**src/rtl/dlx_pipe_if.sv**
```systemverilog
// DLX instruction-fetch stage: PC, IF/ID pipeline register and RUN/HALT/TRAP control.
// Optional fetch counter output if_fetch_cnt is built only with DLX_IF_FETCH_CNT_EN defined.
module dlx_pipe_if #(
  parameter logic [31:0] RESET_PC  = 32'h0000_0000,
  parameter logic [31:0] TRAP_VEC  = 32'h0000_0100,
  parameter logic [31:0] BUBBLE_IR = 32'h0000_0000
) (
  input  logic        clk,
  input  logic        rst,
  input  logic        stall,
  input  logic        dc_wait,
  input  logic        id_cond,
  input  logic [31:0] id_npc,
  input  logic        id_illegal_instr,
  input  logic        id_halt,
  output logic [31:0] ic_addr,
  output logic        ic_en,
  input  logic [31:0] ic_data,
  input  logic        ic_wait,
  output logic [31:0] if_id_npc,
  output logic [31:0] if_id_ir,
  output logic [1:0]  if_state
`ifdef DLX_IF_FETCH_CNT_EN
  ,
  output logic [31:0] if_fetch_cnt
`endif
);

  localparam logic [1:0] S_RUN  = 2'd0;
  localparam logic [1:0] S_HALT = 2'd1;
  localparam logic [1:0] S_TRAP = 2'd2;

  logic [1:0]  state;
  logic [31:0] pc;
  logic [31:0] pc_inc;

  assign pc_inc   = pc + 32'd4;
  assign ic_addr  = pc;
  assign ic_en    = (state == S_RUN);
  assign if_state = state;

  always_ff @(posedge clk) begin
    if (!rst) begin
      state     <= S_RUN;
      pc        <= RESET_PC;
      if_id_ir  <= BUBBLE_IR;
      if_id_npc <= RESET_PC;
    end else begin
      case (state)
        S_RUN: begin
          if (id_halt) begin
            state    <= S_HALT;
            if_id_ir <= BUBBLE_IR;
          end else if (id_illegal_instr) begin
            state    <= S_TRAP;
            pc       <= TRAP_VEC;
            if_id_ir <= BUBBLE_IR;
          end else if (stall || dc_wait) begin
            // frozen pipe: a pending branch is retaken once the stall clears
          end else if (id_cond) begin
            pc        <= {id_npc[31:2], 2'b00};
            if_id_ir  <= BUBBLE_IR;
            if_id_npc <= id_npc;
          end else if (ic_wait) begin
            if_id_ir <= BUBBLE_IR;
          end else begin
            pc        <= pc_inc;
            if_id_ir  <= ic_data;
            if_id_npc <= pc_inc;
          end
        end
        S_TRAP: begin
          // one dead cycle; pc already holds TRAP_VEC
          state    <= S_RUN;
          if_id_ir <= BUBBLE_IR;
        end
        S_HALT: begin
          if_id_ir <= BUBBLE_IR;
        end
        default: begin
          state    <= S_RUN;
          if_id_ir <= BUBBLE_IR;
        end
      endcase
    end
  end

`ifdef DLX_IF_FETCH_CNT_EN
  logic seq_fetch;

  assign seq_fetch = (state == S_RUN) && !id_halt && !id_illegal_instr &&
                     !stall && !dc_wait && !id_cond && !ic_wait;

  always_ff @(posedge clk) begin
    if (!rst) begin
      if_fetch_cnt <= 32'd0;
    end else if (seq_fetch) begin
      if_fetch_cnt <= if_fetch_cnt + 32'd1;
    end
  end
`endif

endmodule

```
**config.mk**
```make
export PLATFORM = ihp-sg13g2
export DESIGN_NAME = dlx_pipe_if
export DESIGN_NICKNAME = d
export VERILOG_FILES = /design/src/rtl/dlx_pipe_if.sv
export SDC_FILE = /design/constraint.sdc
export NUM_CORES = 1
export LEC_CHECK = 0
export BUFFER_PORTS_ARGS = -buffer_cell sg13g2_buf_2
export CAP_MARGIN = 20
export CORE_ASPECT_RATIO = 1.5
export CORE_MARGIN = 25
export CORE_UTILIZATION = 25
export DETAILED_ROUTE_END_ITERATION = 10
export GPL_ROUTABILITY_DRIVEN = 0
export GPL_TIMING_DRIVEN = 0
export PLACE_DENSITY = 0.52
export SYNTH_ARGS = -nofsm -noshare
export SYNTH_HDL_FRONTEND = slang
export SYNTH_SLANG_ARGS = --single-unit
```
**constraint.sdc**
```tcl
create_clock -name clk -period 1.8 [get_ports clk]
set_clock_uncertainty 0.15 [all_clocks]
set_input_delay 0.09 -clock clk [delete_from_list [all_inputs] [get_ports clk]]
set_output_delay 0.09 -clock clk [all_outputs]
set_load 0.1 [all_outputs]
```
**ihp-sg13g2_excerpts/config.mk**
```make
# Some lines of ihp-sg13g2/config.mk
# The design's config.mk overrides what is set with ?=.
export DONT_USE_CELLS += \
sg13g2_lgcp_1 \
sg13g2_sighold \
sg13g2_slgcp_1 \
sg13g2_dfrbp_2
export MIN_ROUTING_LAYER    ?= Metal2
export MAX_ROUTING_LAYER    ?= Metal5
```
**ihp-sg13g2_excerpts/tech.lef**
```lef
# Some lines of ihp-sg13g2/lef/sg13g2_tech.lef
LAYER Metal1
  TYPE ROUTING ;
  DIRECTION HORIZONTAL ;
  PITCH 0.42 ;
  WIDTH 0.16 ;
END Metal1
LAYER Metal2
  TYPE ROUTING ;
  DIRECTION VERTICAL ;
  PITCH 0.48 ;
  WIDTH 0.20 ;
END Metal2
LAYER Metal3
  TYPE ROUTING ;
  DIRECTION HORIZONTAL ;
  PITCH 0.42 ;
  WIDTH 0.20 ;
END Metal3
LAYER Metal4
  TYPE ROUTING ;
  DIRECTION VERTICAL ;
  PITCH 0.48 ;
  WIDTH 0.20 ;
END Metal4
LAYER Metal5
  TYPE ROUTING ;
  DIRECTION HORIZONTAL ;
  PITCH 0.42 ;
  WIDTH 0.20 ;
END Metal5
# Some lines of ihp-sg13g2/lef/sg13g2_stdcell.lef
SITE CoreSite
  CLASS CORE ;
  SIZE 0.48 BY 3.78 ;
END CoreSite
```
**ihp-sg13g2_excerpts/setRC.tcl**
```tcl
# Some lines of ihp-sg13g2/setRC.tcl
# kohm/um and pF/um, for estimates until the routed wires are extracted.
set_layer_rc -layer Metal2 -resistance 2.53519E-03 -capacitance 1.69121E-04
set_layer_rc -layer Metal3 -resistance 1.54329E-03 -capacitance 1.82832E-04
set_layer_rc -layer Metal4 -resistance 6.31424E-04 -capacitance 1.66454E-04
set_layer_rc -layer Metal5 -resistance 6.84051E-04 -capacitance 8.57431E-05
set_wire_rc -signal -resistance 2.07259E-03 -capacitance 1.73072E-04
set_wire_rc -clock -resistance 2.48603E-03 -capacitance 1.44812E-04
```
**ihp-sg13g2_excerpts/cells.lib**
```liberty
/* Excerpt of the cell library that the flow read, with its values unchanged. Cells: for some kinds
   of gate, the type with the most instances after synthesis of the first run. Some cells of the
   worst setup path after layout of the first run are included. Delay tables are given for some arcs
   of that path. Where several tables fit an arc's edges, the slowest sets its delay; tables that
   set no delay on this path are left out. The other tables are samples, cut to their first index
   points. Everything else is left out. */
/* ihp-sg13g2/lib/sg13g2_stdcell_typ_1p20V_25C.lib */
library (sg13g2_stdcell_typ_1p20V_25C) {
  delay_model : table_lookup;
  capacitive_load_unit (1,pf);
  leakage_power_unit : "1pW";
  time_unit : "1ns";
  voltage_unit : "1V";
  nom_temperature : 25;
  nom_voltage : 1.2;
  operating_conditions (sg13g2_stdcell_typ_1p20V_25C) {
    process : 1;
    temperature : 25;
    voltage : 1.2;
  }
  power_lut_template (POWER_7x7ds1) {
    variable_1 : input_transition_time;
    variable_2 : total_output_net_capacitance;
  }
  lu_table_template (TIMING_DELAY_7x7ds1) {
    variable_1 : input_net_transition;
    variable_2 : total_output_net_capacitance;
  }
  power_lut_template (passive_POWER_7x1ds1) {
    variable_1 : input_transition_time;
  }
  cell (sg13g2_a21oi_1) {
    area : 9.072;
    cell_leakage_power : 114.477;
    pin (Y) {
      direction : "output";
      function : "!((A1*A2)+B1)";
    }
    pin (A1) {
      direction : "input";
      capacitance : 0.00301392;
      rise_capacitance : 0.00298592;
      fall_capacitance : 0.00304192;
    }
    pin (A2) {
      direction : "input";
      capacitance : 0.00304949;
      rise_capacitance : 0.00309582;
      fall_capacitance : 0.00300316;
    }
    pin (B1) {
      direction : "input";
      capacitance : 0.00287829;
      rise_capacitance : 0.0029488;
      fall_capacitance : 0.00280779;
    }
  }
  cell (sg13g2_and3_1) {
    area : 12.7008;
    pin (X) {
      direction : "output";
      function : "(A*B*C)";
      timing () {
        related_pin : "A";
        timing_sense : positive_unate;
        timing_type : combinational;
        cell_rise (TIMING_DELAY_7x7ds1) {
          index_1 ("0.0186, 0.0966, 0.174, 0.3294, 0.6408, 1.263, 2.5074");
          index_2 ("0.001, 0.0234, 0.039, 0.0648, 0.108, 0.18, 0.3");
          values ( \
            "0.0899004, 0.165508, 0.209471, 0.281288, 0.400776, 0.599982, 0.93139", \
            "0.1217, 0.197818, 0.242069, 0.313883, 0.43344, 0.632438, 0.963896", \
            "0.144849, 0.222502, 0.266775, 0.338806, 0.458543, 0.657591, 0.989024", \
            "0.178454, 0.258423, 0.302779, 0.374426, 0.494357, 0.693771, 1.02473", \
            "0.226037, 0.313478, 0.357944, 0.429448, 0.548757, 0.747438, 1.07902", \
            "0.290366, 0.391842, 0.437284, 0.509197, 0.628273, 0.826591, 1.15729", \
            "0.379862, 0.503933, 0.553789, 0.627627, 0.746553, 0.945485, 1.27672" \
          );
        }
      }
    }
    pin (A) {
      direction : "input";
      capacitance : 0.00253572;
      rise_capacitance : 0.0025286;
      fall_capacitance : 0.00254283;
    }
    pin (B) {
      direction : "input";
      capacitance : 0.00251441;
      rise_capacitance : 0.00255653;
      fall_capacitance : 0.00247229;
    }
    pin (C) {
      direction : "input";
      capacitance : 0.00252248;
      rise_capacitance : 0.00257661;
      fall_capacitance : 0.00246835;
    }
  }
  cell (sg13g2_dfrbpq_1) {
    area : 48.9888;
    cell_leakage_power : 510.516;
    pin (Q) {
      direction : "output";
      function : "IQ";
    }
    pin (CLK) {
      direction : "input";
      capacitance : 0.00276968;
      rise_capacitance : 0.00296935;
      fall_capacitance : 0.00253673;
      internal_power () {
        rise_power (passive_POWER_7x1ds1) {
          index_1 ("0.0186, 0.0966, 0.174");
          values ( \
            "0.0110468, 0.0106605, 0.0106869" \
          );
        }
      }
    }
    pin (D) {
      direction : "input";
      capacitance : 0.00141962;
      rise_capacitance : 0.00140953;
      fall_capacitance : 0.00142972;
    }
    pin (RESET_B) {
      direction : "input";
      capacitance : 0.00508666;
      rise_capacitance : 0.00509659;
      fall_capacitance : 0.00507838;
    }
    ff (IQ,IQN) {
      clear : "RESET_B'";
      clocked_on : "CLK";
      next_state : "D";
    }
  }
  cell (sg13g2_nand2_1) {
    area : 7.2576;
    cell_leakage_power : 81.2456;
    pin (Y) {
      direction : "output";
      function : "!(A*B)";
      internal_power () {
        related_pin : "B";
        rise_power (POWER_7x7ds1) {
          index_1 ("0.0186, 0.0966");
          index_2 ("0.001, 0.0234, 0.039");
          values ( \
            "0.00191815, 0.00206323, 0.00203896", \
            "0.00176814, 0.00192937, 0.00193448" \
          );
        }
      }
    }
    pin (A) {
      direction : "input";
      capacitance : 0.00288593;
      rise_capacitance : 0.00292764;
      fall_capacitance : 0.00284422;
    }
    pin (B) {
      direction : "input";
      capacitance : 0.00297812;
      rise_capacitance : 0.00309603;
      fall_capacitance : 0.0028602;
    }
  }
  cell (sg13g2_nor2_1) {
    area : 7.2576;
    cell_leakage_power : 82.9235;
    pin (Y) {
      direction : "output";
      function : "!(A+B)";
    }
    pin (A) {
      direction : "input";
      capacitance : 0.00304068;
      rise_capacitance : 0.00301218;
      fall_capacitance : 0.00306918;
    }
    pin (B) {
      direction : "input";
      capacitance : 0.00291906;
      rise_capacitance : 0.00299277;
      fall_capacitance : 0.00284534;
    }
  }
  cell (sg13g2_o21ai_1) {
    area : 9.072;
    cell_leakage_power : 126.64;
    pin (Y) {
      direction : "output";
      function : "!((A1+A2)*B1)";
      timing () {
        related_pin : "B1";
        timing_sense : negative_unate;
        timing_type : combinational;
        when : "(!A1 * A2)";
        cell_fall (TIMING_DELAY_7x7ds1) {
          index_1 ("0.0186, 0.0966, 0.174, 0.3294, 0.6408, 1.263, 2.5074");
          index_2 ("0.001, 0.0234, 0.039, 0.0648, 0.108, 0.18, 0.3");
          values ( \
            "0.0305325, 0.125421, 0.189685, 0.295857, 0.473533, 0.769475, 1.2627", \
            "0.0513187, 0.164905, 0.230136, 0.336448, 0.514298, 0.81075, 1.30396", \
            "0.0623565, 0.198658, 0.268314, 0.376429, 0.554242, 0.850408, 1.34397", \
            "0.0764785, 0.250706, 0.332275, 0.450627, 0.633447, 0.929889, 1.42266", \
            "0.0946925, 0.325776, 0.429484, 0.57201, 0.778373, 1.08925, 1.58432", \
            "0.116567, 0.429012, 0.565673, 0.750947, 1.00547, 1.36629, 1.89842", \
            "0.139551, 0.558188, 0.747135, 0.995308, 1.33004, 1.78661, 2.42144" \
          );
        }
      }
    }
    pin (A1) {
      direction : "input";
      capacitance : 0.00337155;
      rise_capacitance : 0.00346418;
      fall_capacitance : 0.00327892;
    }
    pin (A2) {
      direction : "input";
      capacitance : 0.0033406;
      rise_capacitance : 0.00352754;
      fall_capacitance : 0.00315366;
    }
    pin (B1) {
      direction : "input";
      capacitance : 0.00320963;
      rise_capacitance : 0.00329962;
      fall_capacitance : 0.00311964;
    }
  }
}
```
[The excerpt's cells in the synthesized netlist of the first run]
Cells by type
  dfrbpq_1: number 96, area of all instances 4702.9 sq um
  nand2_1: number 72, area of all instances 522.5 sq um
  nor2_1: number 47, area of all instances 341.1 sq um
  o21ai_1: number 46, area of all instances 417.3 sq um
  a21oi_1: number 45, area of all instances 408.2 sq um
  and3_1: number 11, area of all instances 139.7 sq um
  other types (30): number 270, area of all instances 2908.7 sq um
  all cells: number 587, area of all instances 9440.5 sq um

[Worst setup path after layout of the first run, arc by arc]
With extracted wires. A load is pins plus wire; the timer also models wire resistance, so a delay can differ from the table's value at that load.
Launch
  path type: register to register
  clock arrival at the launching flip-flop: 0.3080 ns
Arc by arc
  dfrbpq_1: pins CLK -> Q, edges rise -> rise, wire delay to the input 0.0000 ns, input slew 0.0301 ns, fanout 2, output load 0.0141 pF, cell delay 0.2000 ns, output arrival 0.5079 ns
  buf_8: pins A -> X, edges rise -> rise, wire delay to the input 0.0001 ns, input slew 0.0658 ns, fanout 8, output load 0.0551 pF, cell delay 0.0991 ns, output arrival 0.6072 ns
  and3_1: pins A -> X, edges rise -> rise, wire delay to the input 0.0028 ns, input slew 0.0412 ns, fanout 1, output load 0.0052 pF, cell delay 0.1135 ns, output arrival 0.7235 ns
  buf_2: pins A -> X, edges rise -> rise, wire delay to the input 0.0001 ns, input slew 0.0413 ns, fanout 5, output load 0.0223 pF, cell delay 0.0996 ns, output arrival 0.8231 ns
  and4_1: pins B -> X, edges rise -> rise, wire delay to the input 0.0004 ns, input slew 0.0556 ns, fanout 3, output load 0.0186 pF, cell delay 0.2069 ns, output arrival 1.0304 ns
  buf_2: pins A -> X, edges rise -> rise, wire delay to the input 0.0002 ns, input slew 0.0989 ns, fanout 3, output load 0.0133 pF, cell delay 0.1133 ns, output arrival 1.1439 ns
  buf_1: pins A -> X, edges rise -> rise, wire delay to the input 0.0001 ns, input slew 0.0403 ns, fanout 8, output load 0.0388 pF, cell delay 0.1675 ns, output arrival 1.3115 ns
  nand4_1: pins D -> Y, edges rise -> fall, wire delay to the input 0.0007 ns, input slew 0.1633 ns, fanout 1, output load 0.0104 pF, cell delay 0.2023 ns, output arrival 1.5146 ns
  mux2_1: pins S -> X, edges fall -> rise, wire delay to the input 0.0002 ns, input slew 0.1616 ns, fanout 2, output load 0.0096 pF, cell delay 0.1928 ns, output arrival 1.7076 ns
  o21ai_1: pins B1 -> Y, edges rise -> fall, wire delay to the input 0.0001 ns, input slew 0.0558 ns, fanout 1, output load 0.0033 pF, cell delay 0.0512 ns, output arrival 1.7589 ns
End of the path
  arrival: 1.7589 ns
  data required time: 1.8359 ns
  path slack: 0.0770 ns

==> results of run 1 <==
-- how the worst min path moves through the flow --
stage,cells after the start,from,end,slack (ns)
after floorplan,1,id_illegal_instr,if_state[1],0.03
after global placement,3,ic_data[14],if_id_ir[14],0.12
after detailed placement,3,ic_data[6],if_id_ir[6],0.12
after CTS,4,rst,ic_addr[8],0.003
after global routing,5,dc_wait,ic_addr[26],0.008
final,5,dc_wait,if_id_npc[26],0.02
-- worst max-delay path, stage by stage, from the launching register on --
cell	delay (ns)
dfrbpq_1	0.20
buf_8	0.10
and3_1	0.11
buf_2	0.10
and4_1	0.21
buf_2	0.11
buf_1	0.17
nand4_1	0.20
mux2_1	0.19
o21ai_1	0.05
-- cells in the mapped netlist --
cell,instances,area (um^2)
a21o_1,7,88.9
a21oi_1,45,408
a21oi_2,1,14.5
a221oi_1,3,43.5
a22oi_1,43,466
and2_1,16,145
and3_1,11,140
and4_1,7,102
and4_2,1,16.3
buf_1,31,225
buf_2,11,99.8
buf_4,5,72.6
buf_8,7,165
dfrbpq_1,96,4700
inv_1,12,65.3
mux2_1,6,109
nand2_1,72,523
nand2b_1,4,36.3
nand3_1,29,263
nand3b_1,3,38.1
nand4_1,21,229
nor2_1,47,341
nor2_2,2,21.8
nor2b_1,5,45.4
nor3_1,22,200
nor3_2,3,49.0
nor4_1,7,76.2
nor4_2,3,65.3
o21ai_1,46,417
or2_1,3,27.2
or3_1,1,12.7
or4_1,4,58.1
tiehi,1,7.26
tielo,1,7.26
xnor2_1,8,116
xor2_1,3,43.5
-- cell families (layout without fill, tap and decap cells) --
family	count (synthesis)	in the layout	share of synthesized area, %
simple gates	261	261	25.3
compound gates	145	145	15.2
flops	96	96	49.8
buf+inv	66	373	6.65
xor+xnor	11	11	1.69
mux	6	6	1.15
other cells	2	98	0.154
-- final cells by class --
class	instances	share of cell area [%]
Buffer	54	4.03
Clock buffer	17	5.37
Inverter	12	0.468
Multi-Input combinational cell	423	29.4
Sequential cell	96	33.7
Tie cell	98	5.10
Timing Repair Buffer	290	21.9
-- state kept, by name, summed over array words and instances, names as in the netlist --
signal and cells:
ic_addr 30, if_id_ir 32, if_id_npc 32, if_state 2
-- timing repair --
| action | in CTS | in global routing |
|---|---|---|
| hold buffers | 67 | 1 |
| resized for setup | 2 | 9 |
| pin swaps | 5 | 6 |
| cloned | 0 | 0 |
| hold endpoints to repair | 93 | 3 |
| setup buffers | 7 | 7 |
| endpoints found under the setup margin | 30 | 34 |
-- metrics by stage --
| stage | total power, mW | setup TNS (ns) | instances | hold slack, ns |
|---|---|---|---|---|
| after CTS | 5.41 | 0 | 982 | 0.00320 |
| final | 5.37 | 0 | 990 | 0.0209 |
| after global routing | 5.55 | 0 | 990 | 0.00794 |
| after global placement | 3.29 | 0 | 851 | 0.118 |
| after floorplan | 3.15 | 0 | 683 | 0.0305 |
| after detailed placement | 3.30 | -5.27 | 891 | 0.123 |
-- routing by layer --
metal	up-vias	global-route usage [%]
Metal4	0	0.157
Metal1	2875	-
Metal5	-	0
Metal3	110	10.8
Metal2	2506	17.1
-- power breakdown --
part           total, mW  internal (mW)  switching [mW]
Combinational      0.449          0.183           0.266
Clock               2.00           1.33           0.667
Sequential          2.92           2.91          0.0111
Total               5.37           4.43           0.945
==> flow_summary.yaml, run 1 <==
run_status:
  run_status: "complete, but fails checks"
  failed_checks: "max-fanout violations"
power_and_ir_drop:
  ir_drop_uv: 3430
  leakage_nw: 1520
  cell_area_power_density_mw_per_mm2: 385
sta:
  finalCritPeriodShare_pct: 95.7
  post-route-worst-setup-slack_ns: 0.0770
  max_transition_margin_pct: 83.3
  worst-slew-pin-transition_ns: 0.419
  final_max_slew_viol_count: 0
  drv_fanout: 1
  rsz0062_at_grt: "false"
  setup_viol_count_final: 0
  finalCriticalPeriod_ns: 1.72
  final_hold_viol_count: 0
  achievable-frequency_ghz: 0.580
clock_network:
  cts_tree: "done"
  max-clock-path-buffers: 2
  clock_sinks: 96
  clk_pin_slew_ns: 0.03
  clock-root-buffer: "buf_8"
  cts_buffers: 17
  clkLatencyLatePin_ns: 0.31
  htree_num_levels: 4
job:
  maxCapViolCount: 0
route:
  drtIter0Drc: 256
  dr.pass1.iters: 4
  drt_wirelength_um: 31300
  routed.top_layer: "Metal4"
  via_per_inst: 5.55
  wl_metal3_um: 13700
  drt_drc_violations_left: 0
  wl_per_cell_um: 31.6
  drt-metal2-wl_um: 16600
  drt.antenna.violating_nets: 0
  routed_metal4_length_um: 941
  vias: 5491
floorplan:
  die_area_mm2: 0.0601
  floorplan.io_pins: 171
  n_tap_cell: 0
  core_region_area_mm2: 0.0370
  die_w_um: 209
  die_height_um: 288
  floorplan.rows: 62
  initial_utilization_pct: 25.5
placement:
  post-place-ws_ns: -0.332
  dpl_cell_area_mm2: 0.0120
  placement.io_buffers: 168
  half_perimeter_wire_length_after_placement_um: 25200
grt:
  grt_start_max_net_pins: 17
  total_track_usage_pct: 6.88
  grt_overflow: 0
  number_of_global_route_vias_before_repair: 5695
  number_of_antenna_violations_at_the_first_check_in_global_routing: 0
  global_route_wire_length_before_repair_um: 44400
setup_path:
  reg2reg_depth: 9
  regToRegEndpoint: "if_id_npc[28]"
  reg_to_reg_setup_timing_slack_ns: 0.08
  crit_arrival_ns: 1.76
  timing.critical_path.fanout_max: 8
  reg2reg_from: "ic_addr[8]"
  cp.required_ns: 1.84
  timing_worst_setup_path_type: "flop to flop"
  worst_setup_path_startpoint: "ic_addr[8]"
  element_type_at_the_critical_path_start: "flop"
  end_of_the_critical_path: "if_id_npc[28]"
  endpoint_kind: "flop"
finish:
  post-route-util_pct: 37.7
  area.sequential_mm2: 0.00471
  synthToLayoutAreaGrowth_pct: 47.7
  fraction_of_layout_instances_using_a_drive_strength_above_1_pct: 22.9
  layout_nets: 1064
  fillers: 2404
  layout.cell_area.non_filler_mm2: 0.0139
  final_cell_mix: "183 x buf_2, 96 x tiehi, 94 x dfrbpq_1"
  most_common_cell_after_layout_fill_and_taps_aside: "buf_2"
  multi_input_comb_area_mm2: 0.00410
  antennaDiodeCount: 0
logic_synthesis:
  post_synth_inst_count: 587
  synth.distinct_cells: 36
  yosys_register_bits: 96
  synthesis.yosys.warnings: 1
  synthesized_cell_area_mm2: 0.00944
  yosysSeqAreaShare_pct: 49.8
  post_synth.cell_area_avg_um2: 16.1
hold_path:
  hold_path.class: "input pin to flop"
Note: power is estimated with default switching activity, not from simulation.
==> run 2, diff against run 1 <==
--- a/config.mk
+++ b/config.mk
@@ -14,6 +14,7 @@
 export GPL_ROUTABILITY_DRIVEN = 0
 export GPL_TIMING_DRIVEN = 0
 export PLACE_DENSITY = 0.52
+export RECOVER_POWER = 100
 export SYNTH_ARGS = -nofsm -noshare
 export SYNTH_HDL_FRONTEND = slang
 export SYNTH_SLANG_ARGS = --single-unit
==> run 2 against run 1 <==
  * Non-clock buffer count did not move
  * Utilization shrank 0.51 points
  * Critical path depth rose by 1
  * Via count is 0.18% higher
  * Cell count did not move
  * Clock power about the same
  * Global-route usage did not move
  * Die area stayed put
  * Power about the same
  * Clock-buffer cell count is the same
  * Highest routed layer is now Metal5
  * The run still ends with max-fanout violations unresolved
  * Sequential share of layout area up 0.46 points
  * Critical endpoint is now if_id_npc[8]
==> flow_summary.yaml, run 2 (same netlist as run 1, synthesis figures left out) <==
run_status:
  run_status: "complete, but fails checks"
  failed_checks: "max-fanout violations"
sta:
  post-route-worst-setup-slack_ns: 0.0716
  final_max_slew_viol_count: 0
  finalCritPeriodShare_pct: 96.0
  rsz0062_at_grt: "false"
  finalCriticalPeriod_ns: 1.73
  drv_fanout: 1
  setup_viol_count_final: 0
  achievable-frequency_ghz: 0.579
  final_hold_viol_count: 0
  worst-slew-pin-transition_ns: 0.469
  max_transition_margin_pct: 81.3
clock_network:
  clock_sinks: 96
  cts_buffers: 17
  max-clock-path-buffers: 2
  clk_pin_slew_ns: 0.03
  cts_tree: "done"
  clkLatencyLatePin_ns: 0.30
  clock-root-buffer: "buf_8"
  htree_num_levels: 4
finish:
  area.sequential_mm2: 0.00471
  most_common_cell_after_layout_fill_and_taps_aside: "buf_1"
  layout.cell_area.non_filler_mm2: 0.0138
  synthToLayoutAreaGrowth_pct: 45.7
  fillers: 2446
  fraction_of_layout_instances_using_a_drive_strength_above_1_pct: 12.4
  multi_input_comb_area_mm2: 0.00410
  antennaDiodeCount: 0
  layout_nets: 1064
  final_cell_mix: "182 x buf_1, 96 x tiehi, 94 x dfrbpq_1"
placement:
  dpl_cell_area_mm2: 0.0120
  post-place-ws_ns: -0.332
  placement.io_buffers: 168
  half_perimeter_wire_length_after_placement_um: 25200
grt:
  number_of_antenna_violations_at_the_first_check_in_global_routing: 0
  total_track_usage_pct: 6.88
  grt_util_metal3_pct: 10.8
  grt.metal4_usage_pct: 0.157
  grt_busiest_layer: "Metal2"
  global_route_wire_length_before_repair_um: 44400
  grt_start_max_net_pins: 17
  metal2_resource_use_gr_pct: 17.1
  grt_overflow: 0
  number_of_global_route_vias_before_repair: 5695
power_and_ir_drop:
  leakage_nw: 1520
  share_clk_of_total_power_pct: 37.3
  swShare_pct: 17.7
  ir_drop_uv: 4740
  power_switching_mw: 0.949
  power.share.sequential_pct: 54.4
  cell_area_power_density_mw_per_mm2: 390
  pwr-share-comb_pct: 8.3
  internal-power_mw: 4.42
setup_path:
  timing_worst_setup_path_type: "input pin to flop"
  timing.critical_path.fanout_max: 8
  slowest_stage: "dlygate4sd3_1"
  element_type_at_the_critical_path_start: "input pin"
  cp.required_ns: 1.83
  timing.critical_path.cells: "dlygate4sd3_1, buf_2, nor4_2, nand3_1, buf_1, buf_2, buf_1, buf_1, a21oi_1, nor3_1"
  critPathBufInv: 6
  endpoint_kind: "flop"
  critical_path.most_common_cell: "buf_1"
  maximum_single_stage_delay_on_the_critical_path_ns: 0.37
  crit_arrival_ns: 1.76
  path_delay_family: "buffers and inverters"
route:
  drt_wirelength_um: 31300
  drt-metal2-wl_um: 16700
  wl_metal3_um: 13700
  via_per_inst: 5.56
  vias: 5501
  dr.pass1.iters: 4
  drt.antenna.violating_nets: 0
  drt_drc_violations_left: 0
  wl_per_cell_um: 31.6
  drtIter0Drc: 231
  routed_metal4_length_um: 700
floorplan:
  n_tap_cell: 0
  floorplan.rows: 62
  initial_utilization_pct: 25.5
  die_area_mm2: 0.0601
  die_height_um: 288
  core_region_area_mm2: 0.0370
  floorplan.io_pins: 171
  die_w_um: 209
job:
  maxCapViolCount: 0
hold_path:
  hold_path.class: "input pin to flop"
-- run 2: path summary, 6_finish.rpt --
| path | from | end | slack, ns | cells after the start |
|---|---|---|---|---|
| setup / recovery | id_halt | if_id_npc[8] | 0.07 | 10 |
| hold / removal | dc_wait | if_id_npc[26] | 0.02 | 5 |
| setup reg to reg | ic_addr[4] | if_id_npc[28] | 0.08 | 8 |
| hold reg to reg | if_id_npc[15] | if_id_npc[15] | 0.13 | 2 |
-- run 2: per-layer routing --
metal	part of all wire, %	up-vias
Metal1	-	2873
Metal5	0.38	-
Metal2	54	2532
Metal3	44	89
Metal4	2.2	7
-- run 2: what timing repair did --
action,in CTS,in global routing
setup buffers,7,7
hold buffers,67,1
pin swaps,5,6
gates cloned,0,0
endpoints found under the setup margin,30,34
hold endpoints to repair,93,3
gates resized for setup,2,9
-- run 2: stage by stage --
step | cells | utilization (%) | hold WS (ns) | total power, mW | TNS, ns
global placement | 851 | 31.5 | 0.118 | 3.29 | 0
floorplan | 683 | - | 0.0305 | 3.15 | 0
global route | 990 | 37.2 | 0.00794 | 5.54 | 0
finish | 990 | 37.2 | 0.0192 | 5.37 | 0
CTS | 982 | 37.4 | 0.00320 | 5.41 | 0
detailed placement | 891 | 32.3 | 0.123 | 3.30 | -5.27
-- run 2: area by class of cell --
class / count / share of cell area, %
Inverter: 12 / 0.475
Sequential cell: 96 / 34.2
Tie cell: 98 / 5.17
Timing Repair Buffer: 290 / 20.9
Multi-Input combinational cell: 423 / 29.8
Clock buffer: 17 / 5.45
Buffer: 54 / 4.04
-- run 2: worst reg2reg max path, stage delays in order (launching register included) --
cell and delay [ns]:
dfrbpq_1 0.25, nand4_1 0.23, nor4_2 0.16, buf_2 0.13
buf_8 0.08, buf_1 0.16, nand4_1 0.20, mux2_1 0.19
o21ai_1 0.05
-- run 2: power by group through the flow --
stage	logic, mW	clock network [mW]	registers [mW]
after floorplan	0.144	0	3.01
after global placement	0.338	0	2.95
after detailed placement	0.355	0	2.95
after CTS	0.447	2.05	2.92
after global routing	0.482	2.14	2.92
final	0.444	2.00	2.92
==> run 3, diff against run 2 <==
--- a/config.mk
+++ b/config.mk
@@ -9,11 +9,11 @@
 export CAP_MARGIN = 20
 export CORE_ASPECT_RATIO = 1.5
 export CORE_MARGIN = 25
-export CORE_UTILIZATION = 25
+export CORE_UTILIZATION = 50
 export DETAILED_ROUTE_END_ITERATION = 10
 export GPL_ROUTABILITY_DRIVEN = 0
 export GPL_TIMING_DRIVEN = 0
-export PLACE_DENSITY = 0.52
+export PLACE_DENSITY = 0.86
 export RECOVER_POWER = 100
 export SYNTH_ARGS = -nofsm -noshare
 export SYNTH_HDL_FRONTEND = slang
==> run 3 against run 2 <==
  * Design area decreased by 0.33%
  * Worst setup slack better by 0.014 ns
  * Power fell by 1.0%
  * Largest cell class unchanged
  * Worst hold slack got worse by 0.00078 ns
  * Largest power group unchanged
  * Global-route usage up 4.3 points
  * The run still ends with max-fanout violations unresolved
  * Sequential power hardly changed
  * Clock-buffer cell count unchanged
  * Critical path type unchanged
==> flow_summary.yaml, run 3 (same netlist as run 1, synthesis figures left out) <==
hold_path:
  worstHoldStart: "id_npc[13]"
  hold_path.class: "input pin to flop"
setup_path:
  endpoint_kind: "flop"
  timing.critical_path.fanout_max: 8
  reg2reg_from: "ic_addr[3]"
  crit_arrival_ns: 1.74
  timing_worst_setup_path_type: "input pin to flop"
  cp.required_ns: 1.83
  worst_setup_path_startpoint: "stall"
  element_type_at_the_critical_path_start: "input pin"
floorplan:
  die_area_mm2: 0.0354
  die_w_um: 162
  initial_utilization_pct: 51.0
  floorplan.io_pins: 171
  die_height_um: 218
  n_tap_cell: 0
  floorplan.rows: 44
  core_region_area_mm2: 0.0185
power_and_ir_drop:
  ir_drop_uv: 7600
  leakage_nw: 396
  cell_area_power_density_mw_per_mm2: 387
clock_network:
  max-clock-path-buffers: 2
  cts_tree: "done"
  cts_buffers: 17
  clkLatencyLatePin_ns: 0.30
  clock-root-buffer: "buf_8"
  clk_pin_slew_ns: 0.03
  htree_num_levels: 4
  clock_sinks: 96
route:
  drt_drc_violations_left: 0
  drtIter0Drc: 462
  drt_wirelength_um: 29600
  vias: 6002
  drt.antenna.violating_nets: 0
  wl_per_cell_um: 30.1
  dr.pass1.iters: 5
  via_per_inst: 6.09
placement:
  placement.io_buffers: 168
  dpl_cell_area_mm2: 0.0120
  half_perimeter_wire_length_after_placement_um: 22100
  dpl.cell_count: 891
finish:
  post-route-util_pct: 74.0
  layout.cell_area.non_filler_mm2: 0.0137
  synthToLayoutAreaGrowth_pct: 45.2
  fin_cells: 985
  antennaDiodeCount: 0
  most_common_cell_after_layout_fill_and_taps_aside: "buf_1"
  layout_nets: 1059
  fraction_of_layout_instances_using_a_drive_strength_above_1_pct: 12.6
  final_cell_mix: "174 x buf_1, 96 x tiehi, 95 x dfrbpq_1"
job:
  maxCapViolCount: 0
grt:
  grt_overflow: 0
  grt_start_max_net_pins: 17
  number_of_antenna_violations_at_the_first_check_in_global_routing: 0
  total_track_usage_pct: 11.2
  global_route_wire_length_before_repair_um: 43400
  number_of_global_route_vias_before_repair: 5648
sta:
  setup_viol_count_final: 0
  worst-slew-pin-transition_ns: 0.475
  max_transition_margin_pct: 81.1
  finalCriticalPeriod_ns: 1.71
  post_route_setup_tns_ns: 0
  drv_fanout: 1
  finalCritPeriodShare_pct: 95.3
  hold_ws_ns: 0.0184
  final_max_slew_viol_count: 0
  achievable-frequency_ghz: 0.583
  final_hold_viol_count: 0
run_status:
  run_status: "complete, but fails checks"
  failed_checks: "max-fanout violations"
[run 3: cell count changes in the layout (fill, tap and decap cells not counted)]
cell and change:
dfrbpq_1 +1, and4_1 +1, and4_2 -1, dfrbpq_2 -1
buf_2 +5, buf_1 -8, buf_4 -2
[run 3: area by class of cell]
| cell class | instances | area (um^2) |
|---|---|---|
| buffer | 54 | 557 |
| clock buffer | 17 | 749 |
| fill | 853 | 4810 |
| inverter | 12 | 65.3 |
| multi-input combinational | 423 | 4100 |
| sequential | 96 | 4700 |
| tie | 98 | 711 |
| timing repair buffer | 285 | 2830 |
[run 3: worst paths after layout]
kind | end | slack (ns) | cells after the start
setup / recovery | if_id_ir[14] | 0.09 | 11
hold / removal | ic_addr[13] | 0.02 | 5
setup reg to reg | if_id_npc[23] | 0.11 | 9
hold reg to reg | if_id_npc[9] | 0.14 | 2
[run 3: through the flow]
step / power [mW] / worst slack, ns
finish: 5.31 / 0.0854
floorplan: 3.15 / 0.0296
CTS: 5.33 / 0.0235
global route: 5.44 / -0.0201
detailed placement: 3.29 / -0.148
global placement: 3.27 / 0.197
[run 3: layer usage]
metal / global-route usage, % / wire (um)
Metal2: 30.2 / 15200
Metal3: 15.3 / 11900
Metal5: 0 / 18
Metal4: 0.786 / 2450
[run 3: worst max-delay path: stages]
cell and delay, ns:
buf_2 0.07, or2_1 0.10, buf_2 0.09, buf_2 0.13
nor3_1 0.11, buf_1 0.11, buf_2 0.15, a22oi_1 0.09
dlygate4sd3_1 0.39, nor2_1 0.05, dlygate4sd3_1 0.36
[run 3: where the power goes]
part / internal (mW) / switching [mW]
registers: 2.91 / 0.0107
logic: 0.176 / 0.268
clock network: 1.33 / 0.619
total: 4.42 / 0.897
[run 3: repair_timing]
item | in CTS | in global routing
pin swaps | 2 | 4
hold buffers | 68 | 0
resized for setup | 1 | 9
setup buffers | 2 | 7
setup endpoints to repair | 11 | 31
hold endpoints to repair | 91 | 0
